[src/rtl/call_ret_ctrl.sv]
`default_nettype none
// ============================================================================
// Module   : call_ret_ctrl
// Purpose  : CALL/RET sequencer. Sequences a push plus jump for CALL and a
//            pop plus PC/flag restore for RET, and tracks stack occupancy.
// Options  : CALL_RET_GUARD_EN - when defined, a CALL at full depth or a RET
//            at zero depth is refused and raises a sticky overflow/underflow.
//            When undefined, both always execute and depth saturates.
// Revision : 1.0 - initial release
// ============================================================================
module call_ret_ctrl (
    input  logic       clk,
    input  logic       rst,
    input  logic       call_req,
    input  logic       ret_req,
    input  logic [8:0] cur_pc,
    input  logic [3:0] cur_flags,
    input  logic [8:0] target_pc,
    input  logic [8:0] tos_pc,
    input  logic [3:0] tos_flags,
    output logic       push_en,
    output logic       pop_en,
    output logic [8:0] push_pc,
    output logic [3:0] push_flags,
    output logic       pc_load,
    output logic [8:0] next_pc,
    output logic       flags_load,
    output logic [3:0] restore_flags,
    output logic       busy,
    output logic [2:0] depth,
    output logic       overflow,
    output logic       underflow
);

    localparam logic [2:0] c_IDLE      = 3'd0;
    localparam logic [2:0] c_CALL_PUSH = 3'd1;
    localparam logic [2:0] c_CALL_JUMP = 3'd2;
    localparam logic [2:0] c_RET_POP   = 3'd3;
    localparam logic [2:0] c_RET_JUMP  = 3'd4;
    localparam logic [2:0] c_MAX_DEPTH = 3'd5;

    logic [2:0] r_state;
    logic [2:0] w_next_state;
    logic [8:0] r_target;
    logic [8:0] r_push_pc;
    logic [3:0] r_push_flags;
    logic [8:0] r_next_pc;
    logic [3:0] r_restore_flags;
    logic [2:0] r_depth;
    logic       w_call_blocked;
    logic       w_ret_blocked;
    logic       w_push_en;
    logic       w_pop_en;
    logic       w_pc_load;
    logic       w_flags_load;

`ifdef CALL_RET_GUARD_EN
    logic r_overflow;
    logic r_underflow;

    assign w_call_blocked = (r_depth == c_MAX_DEPTH);
    assign w_ret_blocked  = (r_depth == 3'd0);

    // Sticky error flags, raised during the single busy cycle of a refused op
    always_ff @(posedge clk) begin
        if (rst) begin
            r_overflow  <= 1'b0;
            r_underflow <= 1'b0;
        end else begin
            if (r_state == c_CALL_PUSH && w_call_blocked) r_overflow  <= 1'b1;
            if (r_state == c_RET_POP   && w_ret_blocked)  r_underflow <= 1'b1;
        end
    end

    assign overflow  = r_overflow;
    assign underflow = r_underflow;
`else
    assign w_call_blocked = 1'b0;
    assign w_ret_blocked  = 1'b0;
    assign overflow       = 1'b0;
    assign underflow      = 1'b0;
`endif

    // State register
    always_ff @(posedge clk) begin
        if (rst) r_state <= c_IDLE;
        else     r_state <= w_next_state;
    end

    // Next-state and strobe decode; CALL has priority over RET in IDLE
    always_comb begin
        w_next_state = r_state;
        w_push_en    = 1'b0;
        w_pop_en     = 1'b0;
        w_pc_load    = 1'b0;
        w_flags_load = 1'b0;
        case (r_state)
            c_IDLE: begin
                if (call_req)     w_next_state = c_CALL_PUSH;
                else if (ret_req) w_next_state = c_RET_POP;
            end
            c_CALL_PUSH: begin
                w_push_en    = ~w_call_blocked;
                w_next_state = w_call_blocked ? c_IDLE : c_CALL_JUMP;
            end
            c_CALL_JUMP: begin
                w_pc_load    = 1'b1;
                w_next_state = c_IDLE;
            end
            c_RET_POP: begin
                w_pop_en     = ~w_ret_blocked;
                w_next_state = w_ret_blocked ? c_IDLE : c_RET_JUMP;
            end
            c_RET_JUMP: begin
                w_pc_load    = 1'b1;
                w_flags_load = 1'b1;
                w_next_state = c_IDLE;
            end
            default: w_next_state = c_IDLE;
        endcase
    end

    // Datapath: capture CALL operands, latch TOS before the pop lands, track depth
    always_ff @(posedge clk) begin
        if (rst) begin
            r_target        <= 9'd0;
            r_push_pc       <= 9'd0;
            r_push_flags    <= 4'd0;
            r_next_pc       <= 9'd0;
            r_restore_flags <= 4'd0;
            r_depth         <= 3'd0;
        end else begin
            case (r_state)
                c_IDLE: begin
                    if (call_req) begin
                        r_push_pc    <= cur_pc;
                        r_push_flags <= cur_flags;
                        r_target     <= target_pc;
                    end
                end
                c_CALL_PUSH: begin
                    if (!w_call_blocked) begin
                        r_next_pc <= r_target;
                        if (r_depth != c_MAX_DEPTH) r_depth <= r_depth + 3'd1;
                    end
                end
                c_RET_POP: begin
                    if (!w_ret_blocked) begin
                        r_next_pc       <= tos_pc;
                        r_restore_flags <= tos_flags;
                        if (r_depth != 3'd0) r_depth <= r_depth - 3'd1;
                    end
                end
                default: ;
            endcase
        end
    end

    assign push_en       = w_push_en;
    assign pop_en        = w_pop_en;
    assign pc_load       = w_pc_load;
    assign flags_load    = w_flags_load;
    assign push_pc       = r_push_pc;
    assign push_flags    = r_push_flags;
    assign next_pc       = r_next_pc;
    assign restore_flags = r_restore_flags;
    assign depth         = r_depth;
    assign busy          = (r_state != c_IDLE);

endmodule
`default_nettype wire

[config.mk]
export PLATFORM = ihp-sg13g2
export DESIGN_NAME = call_ret_ctrl
export DESIGN_NICKNAME = d
export VERILOG_FILES = /design/src/rtl/call_ret_ctrl.sv
export SDC_FILE = /design/constraint.sdc
export NUM_CORES = 1
export LEC_CHECK = 0
export BUFFER_PORTS_ARGS = -buffer_cell sg13g2_buf_2
export CAP_MARGIN = 20
export CORE_ASPECT_RATIO = 1.1
export CORE_MARGIN = 20
export CORE_UTILIZATION = 35
export CTS_BUF_LIST = sg13g2_buf_16
export DETAILED_ROUTE_END_ITERATION = 6
export PLACE_DENSITY_LB_ADDON = 0.3
export SLEW_MARGIN = 20
export SYNTH_ARGS = -nofsm -noshare
export SYNTH_HDL_FRONTEND = slang
export SYNTH_SLANG_ARGS = --single-unit
[constraint.sdc]
create_clock -name clk -period 1.2 [get_ports clk]
set_clock_uncertainty 0.05 [all_clocks]
set_input_delay 0.36 -clock clk [delete_from_list [all_inputs] [get_ports clk]]
set_output_delay 0.36 -clock clk [all_outputs]
set_load 0.03 [all_outputs]
==> flow_summary.yaml, run 1 <==
routing:
  initialDrtViolationCount: 76
  drt_pass1_iterations: 4
  postRouteAntennaNets: 0
  drt-total-wl_mm: 7.43
  vias_per_cell: 4.82
  drc: 0
  wl_per_cell_um: 21.2
  vias: 1691
clock_tree:
  cts.sinks: 41
  path_clk_slew_ns: 0.02
  root_buffer: "buf_16"
  clock_path_buffers: 2
  clk_latency_ns: 0.16
  cts_tree: "built"
  cts_buffers: 9
  htree_levels: 3
setup_path:
  ff2ff_setup_slack_ns: 0.09
  r2r-end: "push_pc[4]"
  path_buf_inv: 1
  rr_startpoint: "r_state[2]"
  r2r_cells: 5
  crit_type: "reg -> out"
  crit_chain: "or3_1 -> buf_2"
  cp.depth: 2
  slowest_stage: "dfrbpq_1"
  worstPathMaxFanout: 6
  critPathRequiredTime_ns: 0.79
  arrival_ns: 0.73
  critPathLaunchType: "flop"
  slowest_delay_ns: 0.22
  worstSetupEndpointType: "output port"
  crit_family: "flip-flops"
global_route:
  grt_pass1_vias: 1851
  overflow: 0
  grt_start_max_net_pins: 9
  antenna_found_initial: 0
  grt_pass1_wl_mm: 11.6
  grt_usage_pct: 5.17
finish:
  fin_nets: 385
  fin_area_mm2: 0.00523
  area_growth_pct: 36.1
  instances_no_fill: 351
  drive_gt1_share_pct: 38.7
  antenna_cells: 0
logic_synthesis:
  synth.most_common_cell: "dfrbpq_1"
  synth_top_cell_by_area: "dfrbpq_1"
  avgSynthCellArea_um2: 17.7
  syn_inst: 217
  yosysSeqAreaShare_pct: 52.3
  netlist_top_cells_count: "dfrbpq_1 (41), nand2_1 (29), nor2_1 (24)"
  yosysWarnings: 1
  synth-seq-cells: 41
  synth_cell_types: 28
  ys_top_cells_by_area: "dfrbpq_1 (52%), a21oi_2 (7.6%), nand2_2 (5.7%)"
  netlist_area_mm2: 0.00384
  synth-main-ff-cell: "dfrbpq_1"
  synth_top_area_share_pct: 52.3
sta:
  hold_viol: 0
  slew_violations: 0
  min_period_over_period_pct: 95.3
  worst_slew_pin_slew_ns: 0.229
  finalSetupViolCount: 0
  clock.fmax_mhz: 875
  rsz0062_at_grt: "false"
  drv_fanout: 0
  period_needed_ns: 1.14
  setup_ws_ns: 0.0567
  tns_ns: 0
  slew-limit-headroom_pct: 90.9
die:
  core_mm2: 0.0105
  design.die.area_mm2: 0.0210
  fp.dieW_um: 140
  taps: 0
  row_count: 28
  io_pins: 75
  start_util_pct: 36.5
  die_h_um: 150
job:
  max-cap-violations: 0
placement:
  gp_congestion: 0.533
  port_buffers: 72
  dpl_cell_area_mm2: 0.00476
  hpwl_mm: 6.09
  dp_cells: 334
  post-place-ws_ns: 0.0357
worst_hold_path:
  hold_class: "reg -> reg"
  min_to: "restore_flags[3]"
  hold_path_depth: 2
  min_from: "restore_flags[3]"
status:
  status: "finished clean"
power_and_ir_drop:
  total_power_mw: 4.05
  p_leak_nw: 362
  peakVddDrop_mv: 4.57
  power.density_mw_per_mm2: 775
==> layer usage <==
layer	GRT usage [%]	vias up	routed length, um
Metal1	-	968	-
Metal2	13.1	711	4100
Metal3	8.23	12	3300
Metal4	0	0	29
Metal5	0	-	0
==> worst reg2reg max path: stages, from the launching register on <==
cell,delay (ns)
dfrbpq_1,0.22
or3_1,0.22
nor2_2,0.21
buf_8,0.15
nand2_1,0.08
a21oi_2,0.06
==> repair_timing <==
| action | CTS | global route |
|---|---|---|
| setup endpoints to repair | 1 | 3 |
| hold buffers | 0 | 0 |
| resized for setup | 0 | 4 |
| hold endpoints to repair | 0 | 0 |
| setup buffers | 1 | 0 |
==> metrics by stage <==
stage | util (%) | hold slack, ns
2_1_floorplan | - | 0.230
3_3_place_gp | 45.3 | 0.235
3_5_place_dp | 45.3 | 0.238
4_1_cts | 49.6 | 0.244
5_1_grt | 49.7 | 0.261
6_report | 49.7 | 0.240
==> cell families after synthesis <==
kind of cell | after synthesis | share of synthesized area [%]
xor+xnor | 1 | 0.378
simple gates | 104 | 23.3
other cells | 2 | 0.378
mux | 9 | 4.25
compound gates | 36 | 11.6
flops | 41 | 52.3
buf+inv | 24 | 7.79
==> flip-flops by register name (all words and copies together) (netlist names) <==
register / count
next_pc: 9
r_state: 3
depth: 3
restore_flags: 4
push_flags: 4
r_target: 9
push_pc: 9
==> power by group <==
part           internal [mW]  switching (mW)  total (mW)
Sequential              1.98          0.0410        2.02
Combinational          0.201           0.276       0.477
Clock                   1.11           0.451        1.56
==> cells in the final DEF, fill, tap and decap left out, types with 3 or more instances in the layout <==
cell      synthesis  final
buf_16            2      9
buf_8             3      3
inv_1             6     13
nand2_2          20     20
dfrbpq_1         41     40
nor3_1           16     16
nor2_1           24     23
mux2_1            9      9
tiehi             1     41
buf_2             2     76
nand3_1           4      4
nand2_1          29     29
buf_1            10     13
o21ai_1           3      3
a21oi_1          11     11
a21oi_2          20     20
buf_4             1      3
==> cell type report <==
class                           instances  area (um^2)
Timing Repair Buffer                   95          898
Inverter                                6         32.7
Multi-Input combinational cell        150         1530
Tie cell                               43          312
Clock buffer                            9          408
Clock inverter                          7         38.1
Sequential cell                        41         2010
Fill cell                             615         5290
==> how the worst max path moves through the flow <==
stage                    start       endpoint  slack, ns
global route        r_state[2]        push_en      0.007
detailed placement    call_req  push_flags[3]       0.04
finish              r_state[2]           busy       0.06
global placement      call_req  push_flags[3]       0.05
floorplan           r_state[1]     flags_load       0.07
CTS                 r_state[2]        push_en      0.006
(Power assumes the default switching activity.)
==> inputs of run 2 (changes only) <==
--- a/config.mk
+++ b/config.mk
@@ -5,11 +5,12 @@
 export SDC_FILE = /design/constraint.sdc
 export NUM_CORES = 1
 export LEC_CHECK = 0
+export ABC_AREA = 1
 export BUFFER_PORTS_ARGS = -buffer_cell sg13g2_buf_2
 export CAP_MARGIN = 20
 export CORE_ASPECT_RATIO = 1.1
 export CORE_MARGIN = 20
-export CORE_UTILIZATION = 35
+export CORE_UTILIZATION = 45
 export CTS_BUF_LIST = sg13g2_buf_16
 export DETAILED_ROUTE_END_ITERATION = 6
 export PLACE_DENSITY_LB_ADDON = 0.3
==> flow_summary.yaml, run 2 <==
sta:
  holdWs_ns: 0.231
  finalSetupViolCount: 0
  slew_violations: 0
  drv_fanout: 0
  rsz0062_at_grt: "false"
  tns_ns: 0
  slew-limit-headroom_pct: 93.0
  clock.fmax_mhz: 866
  min_period_over_period_pct: 96.2
  worst_slew_pin_slew_ns: 0.175
  period_needed_ns: 1.15
  hold_viol: 0
routing:
  vias_per_cell: 4.77
  route.metal4.wl_um: 69
  drt_pass1_iterations: 4
  vias: 1630
  postRouteAntennaNets: 0
  initialDrtViolationCount: 57
  wl_metal3_mm: 3.00
  wl_per_cell_um: 20.3
  drt-total-wl_mm: 6.94
  drt-metal2-wl_mm: 3.86
  drc: 0
worst_hold_path:
  min_to: "restore_flags[0]"
  hold_class: "reg -> reg"
  hold_path_depth: 2
  min_from: "restore_flags[0]"
setup_path:
  r2r-end: "next_pc[4]"
  slowest_stage: "dfrbpq_2"
  crit_family: "flip-flops"
  ff2ff_setup_slack_ns: 0.13
  r2r_cells: 8
  crit_chain: "inv_4 -> nor2_2 -> inv_4 -> nor2_2 -> buf_8"
  rr_startpoint: "r_state[0]"
  crit_type: "reg -> out"
  worstSetupEndpointType: "output port"
  critPathRequiredTime_ns: 0.79
  critPathLaunchType: "flop"
  worstPathMaxFanout: 4
  arrival_ns: 0.74
  slowest_delay_ns: 0.21
  path_buf_inv: 3
placement:
  hpwl_mm: 5.62
  gp_congestion: 0.536
  port_buffers: 72
finish:
  layout_commonest_cell: "buf_2"
  fin_nets: 376
  drive_gt1_share_pct: 29.5
  area_growth_pct: 43.0
  mostFrequentLayoutCells: "buf_2 (75), tiehi (41), dfrbpq_1 (40)"
  antenna_cells: 0
logic_synthesis:
  synth-main-ff-cell: "dfrbpq_1"
  netlist_area_mm2: 0.00341
  synth-seq-cells: 41
  synth_top_cell_by_area: "dfrbpq_1"
  yosysWarnings: 1
  synth_top_area_share_pct: 58.8
  netlist_top_cells_count: "dfrbpq_1 (41), a21oi_1 (35), inv_1 (28), o21ai_1 (28), nand2_1 (16)"
  avgSynthCellArea_um2: 16.9
  syn_inst: 202
  synth_cell_types: 25
  yosysSeqAreaShare_pct: 58.8
  ys_top_cells_by_area: "dfrbpq_1 (59%), a21oi_1 (9.3%), o21ai_1 (7.4%)"
  synth.most_common_cell: "dfrbpq_1"
die:
  die_h_um: 131
  start_util_pct: 47.6
  fp.dieW_um: 123
  row_count: 23
  taps: 0
  design.die.area_mm2: 0.0162
  core_mm2: 0.00718
  io_pins: 75
global_route:
  overflow: 0
  grt_pass1_wl_mm: 10.3
  antenna_found_initial: 0
  grt_pass1_vias: 1641
  grt_usage_pct: 5.89
  grt_start_max_net_pins: 9
status:
  status: "finished clean"
clock_tree:
  root_buffer: "buf_16"
  cts_buffers: 9
  cts.sinks: 41
  path_clk_slew_ns: 0.02
  clk_latency_ns: 0.16
  htree_levels: 3
  cts_tree: "built"
  clock_path_buffers: 2
power_and_ir_drop:
  peakVddDrop_mv: 7.26
  p_leak_nw: 173
  power.density_mw_per_mm2: 846
  total_power_mw: 4.13
job:
  max-cap-violations: 0
## run 2: changes by cell type after synthesis, sizes merged, moves of 10 or more
cell,before,now
nand2,49,16
inv,6,32
o21ai,3,28
nor2,25,8
nor3,16,6
## run 2: cell families after synthesis
family | share of synthesized area [%]
other | 0.425
buffers and inverters | 9.72
and+or+nand+nor | 10.6
DFF | 58.8
AOI/OAI and AO/OA | 19.6
xor gates and xnor gates | 0.850
## run 2: how the worst max path moves through the flow
| stage | from | endpoint | depth (start not counted) |
|---|---|---|---|
| 6_report | r_state[0] | push_en | 5 |
| 5_1_grt | r_state[0] | push_en | 5 |
| 4_1_cts | r_state[1] | pc_load | 4 |
| 3_5_place_dp | call_req | r_target[5] | 6 |
| 3_3_place_gp | call_req | push_pc[5] | 6 |
| 2_1_floorplan | r_state[2] | pc_load | 3 |
## run 2: worst reg2reg max path: stages (launching register included)
cell      delay, ns
dfrbpq_2       0.21
inv_4          0.04
nor2_2         0.08
inv_4          0.04
nor2_2         0.10
buf_1          0.10
buf_1          0.15
a22oi_1        0.09
a21oi_1        0.08
## run 2: metrics by stage
stage                     worst slack, ns  utilization (%)  cell area [um^2]  instances
after global routing              0.00445             68.0              4880        342
after CTS                         0.00668             67.5              4850        340
after detailed placement           0.0903             61.3              4400        324
final                              0.0458             68.0              4880        342
after floorplan                     0.141                -              3720        243
after global placement              0.116             61.3              4400        324
## run 2: layout make-up
class                           instances  area, um^2
Clock inverter                          7        38.1
Inverter                               32         192
Fill cell                             372        2290
Multi-Input combinational cell        115        1070
Sequential cell                        41        2010
Clock buffer                            9         408
Tie cell                               43         312
Timing Repair Buffer                   95         856
## run 2: where the power goes
group	total, mW	switching (mW)	internal, mW
Clock	1.56	0.449	1.11
Sequential	2.07	0.0478	2.02
Combinational	0.505	0.311	0.194
Total	4.13	0.808	3.32
## run 2: timing repair
item | CTS | global route
hold buffers | 0 | 0
endpoints found under the hold margin | 0 | 0
pin swaps | 0 | 1
setup buffers | 0 | 2
gates resized for setup | 1 | 4
setup endpoints to repair | 1 | 3
## run 2: layer usage
| metal | global-route usage [%] | part of all wire (%) | vias to the layer above |
|---|---|---|---|
| Metal2 | 15.1 | 56 | 692 |
| Metal1 | - | - | 928 |
| Metal3 | 9.19 | 43 | 10 |
| Metal4 | 0 | 0.99 | 0 |
| Metal5 | 0 | 0 | - |
==> inputs of run 3 (changes only) <==
--- a/config.mk
+++ b/config.mk
@@ -10,7 +10,7 @@
 export CAP_MARGIN = 20
 export CORE_ASPECT_RATIO = 1.1
 export CORE_MARGIN = 20
-export CORE_UTILIZATION = 45
+export CORE_UTILIZATION = 50
 export CTS_BUF_LIST = sg13g2_buf_16
 export DETAILED_ROUTE_END_ITERATION = 6
 export PLACE_DENSITY_LB_ADDON = 0.3
==> flow_summary.yaml, run 3 (synthesis results as in run 2) <==
finish:
  area_growth_pct: 44.2
  fin_nets: 379
  instances_no_fill: 345
  layout_commonest_cell: "buf_2"
  drive_gt1_share_pct: 30.1
  antenna_cells: 0
  mostFrequentLayoutCells: "buf_2 (76), tiehi (41), dfrbpq_1 (39)"
global_route:
  grt_pass1_vias: 1753
  grt.metal2_usage_pct: 18.5
  grt_usage_pct: 6.89
  grt_pass1_wl_mm: 11.2
  antenna_found_initial: 0
  grt_start_max_net_pins: 9
  top_usage_layer: "Metal2"
  overflow: 0
  grt_use_metal3_pct: 10.2
  grt_util_metal4_pct: 0
power_and_ir_drop:
  peakVddDrop_mv: 7.58
  p_leak_nw: 130
  power.density_mw_per_mm2: 844
  total_power_mw: 4.16
setup_path:
  crit_path_end: "push_en"
  crit_chain: "inv_4 -> nor2_2 -> inv_4 -> nor2_2 -> buf_8"
  arrival_ns: 0.75
  rr_startpoint: "r_state[0]"
  worstSetupEndpointType: "output port"
  r2r-end: "next_pc[6]"
  critPathRequiredTime_ns: 0.79
  ff2ff_setup_slack_ns: 0.10
  crit_start: "r_state[0]"
  slowest_stage: "dfrbpq_2"
  crit_type: "reg -> out"
  critPathLaunchType: "flop"
  worstPathMaxFanout: 4
  r2r_cells: 9
  slowest_delay_ns: 0.21
routing:
  drc: 0
  vias_per_cell: 4.90
  drt-total-wl_mm: 7.24
  vias: 1691
  postRouteAntennaNets: 0
  drt_pass1_iterations: 4
  initialDrtViolationCount: 71
  wl_per_cell_um: 21.0
clock_tree:
  clk_latency_ns: 0.16
  cts_tree: "built"
  root_buffer: "buf_16"
  htree_levels: 3
  cts_buffers: 9
  clock_path_buffers: 2
  cts.sinks: 41
  holdBufCountCts: 0
  path_clk_slew_ns: 0.02
placement:
  post-place-ws_ns: 0.0582
  port_buffers: 72
  hpwl_mm: 5.77
  dp_cells: 323
  gp_congestion: 0.530
worst_hold_path:
  hold_class: "reg -> reg"
job:
  max-cap-violations: 0
status:
  status: "finished clean"
sta:
  drv_fanout: 0
  slew-limit-headroom_pct: 93.2
  clock.fmax_mhz: 865
  min_period_over_period_pct: 96.4
  hold_viol: 0
  slew_violations: 0
  period_needed_ns: 1.16
  worst_slew_pin_slew_ns: 0.171
  setup_ws_ns: 0.0435
  finalSetupViolCount: 0
die:
  fp.dieW_um: 119
  taps: 0
  row_count: 22
  start_util_pct: 52.5
  io_pins: 75
  core_mm2: 0.00651
  design.die.area_mm2: 0.0150
  die_h_um: 127
## run 3: worst min-delay path by stage
stage / to / cells past startpoint / start / slack (ns)
floorplan: r_target[1] / 2 / r_target[1] / 0.22
global placement: push_flags[2] / 2 / push_flags[2] / 0.22
detailed placement: restore_flags[1] / 2 / restore_flags[1] / 0.23
CTS: push_pc[3] / 2 / push_pc[3] / 0.24
global route: restore_flags[2] / 2 / restore_flags[2] / 0.25
finish: push_pc[3] / 2 / push_pc[3] / 0.23
## run 3: critical path: cells and delay by family (launching register included)
family	cells	cell delay (ns)
flip-flops	1	0.21
AND/OR/NAND/NOR	2	0.19
buffers and inverters	3	0.19
## run 3: power breakdown
group / switching, mW / internal, mW / total, mW
Combinational: 0.317 / 0.208 / 0.525
Sequential: 0.0518 / 2.03 / 2.08
Clock: 0.447 / 1.11 / 1.55
## run 3: metal layers
| layer | wire length, um | up-vias |
|---|---|---|
| Metal1 | - | 935 |
| Metal2 | 4060 | 726 |
| Metal3 | 3030 | 30 |
| Metal4 | 146 | 0 |
| Metal5 | 0 | - |
## run 3: timing repair
item,4_1_cts,5_1_grt
pin swaps,0,4
setup endpoints to repair,2,8
setup buffers,0,6
gates resized for setup,3,6
## run 3: layout make-up
| class | count | area, um^2 |
|---|---|---|
| clock buffers | 9 | 408 |
| clock inverters | 7 | 38.1 |
| fillers | 317 | 1580 |
| inverters | 32 | 192 |
| multi-input cells | 115 | 1070 |
| flip-flops and latches | 41 | 2010 |
| tie cells | 43 | 312 |
| repair buffers | 98 | 889 |
## run 3: stage by stage
| stage | utilization (%) | setup TNS [ns] | cell area, um^2 | hold WS (ns) |
|---|---|---|---|---|
| after global placement | 67.5 | 0 | 4390 | 0.224 |
| after floorplan | - | 0 | 3720 | 0.216 |
| final | 75.7 | 0 | 4920 | 0.232 |
| after CTS | 74.7 | 0 | 4860 | 0.236 |
| after detailed placement | 67.5 | 0 | 4390 | 0.229 |
| after global routing | 75.7 | -0.00316 | 4920 | 0.251 |
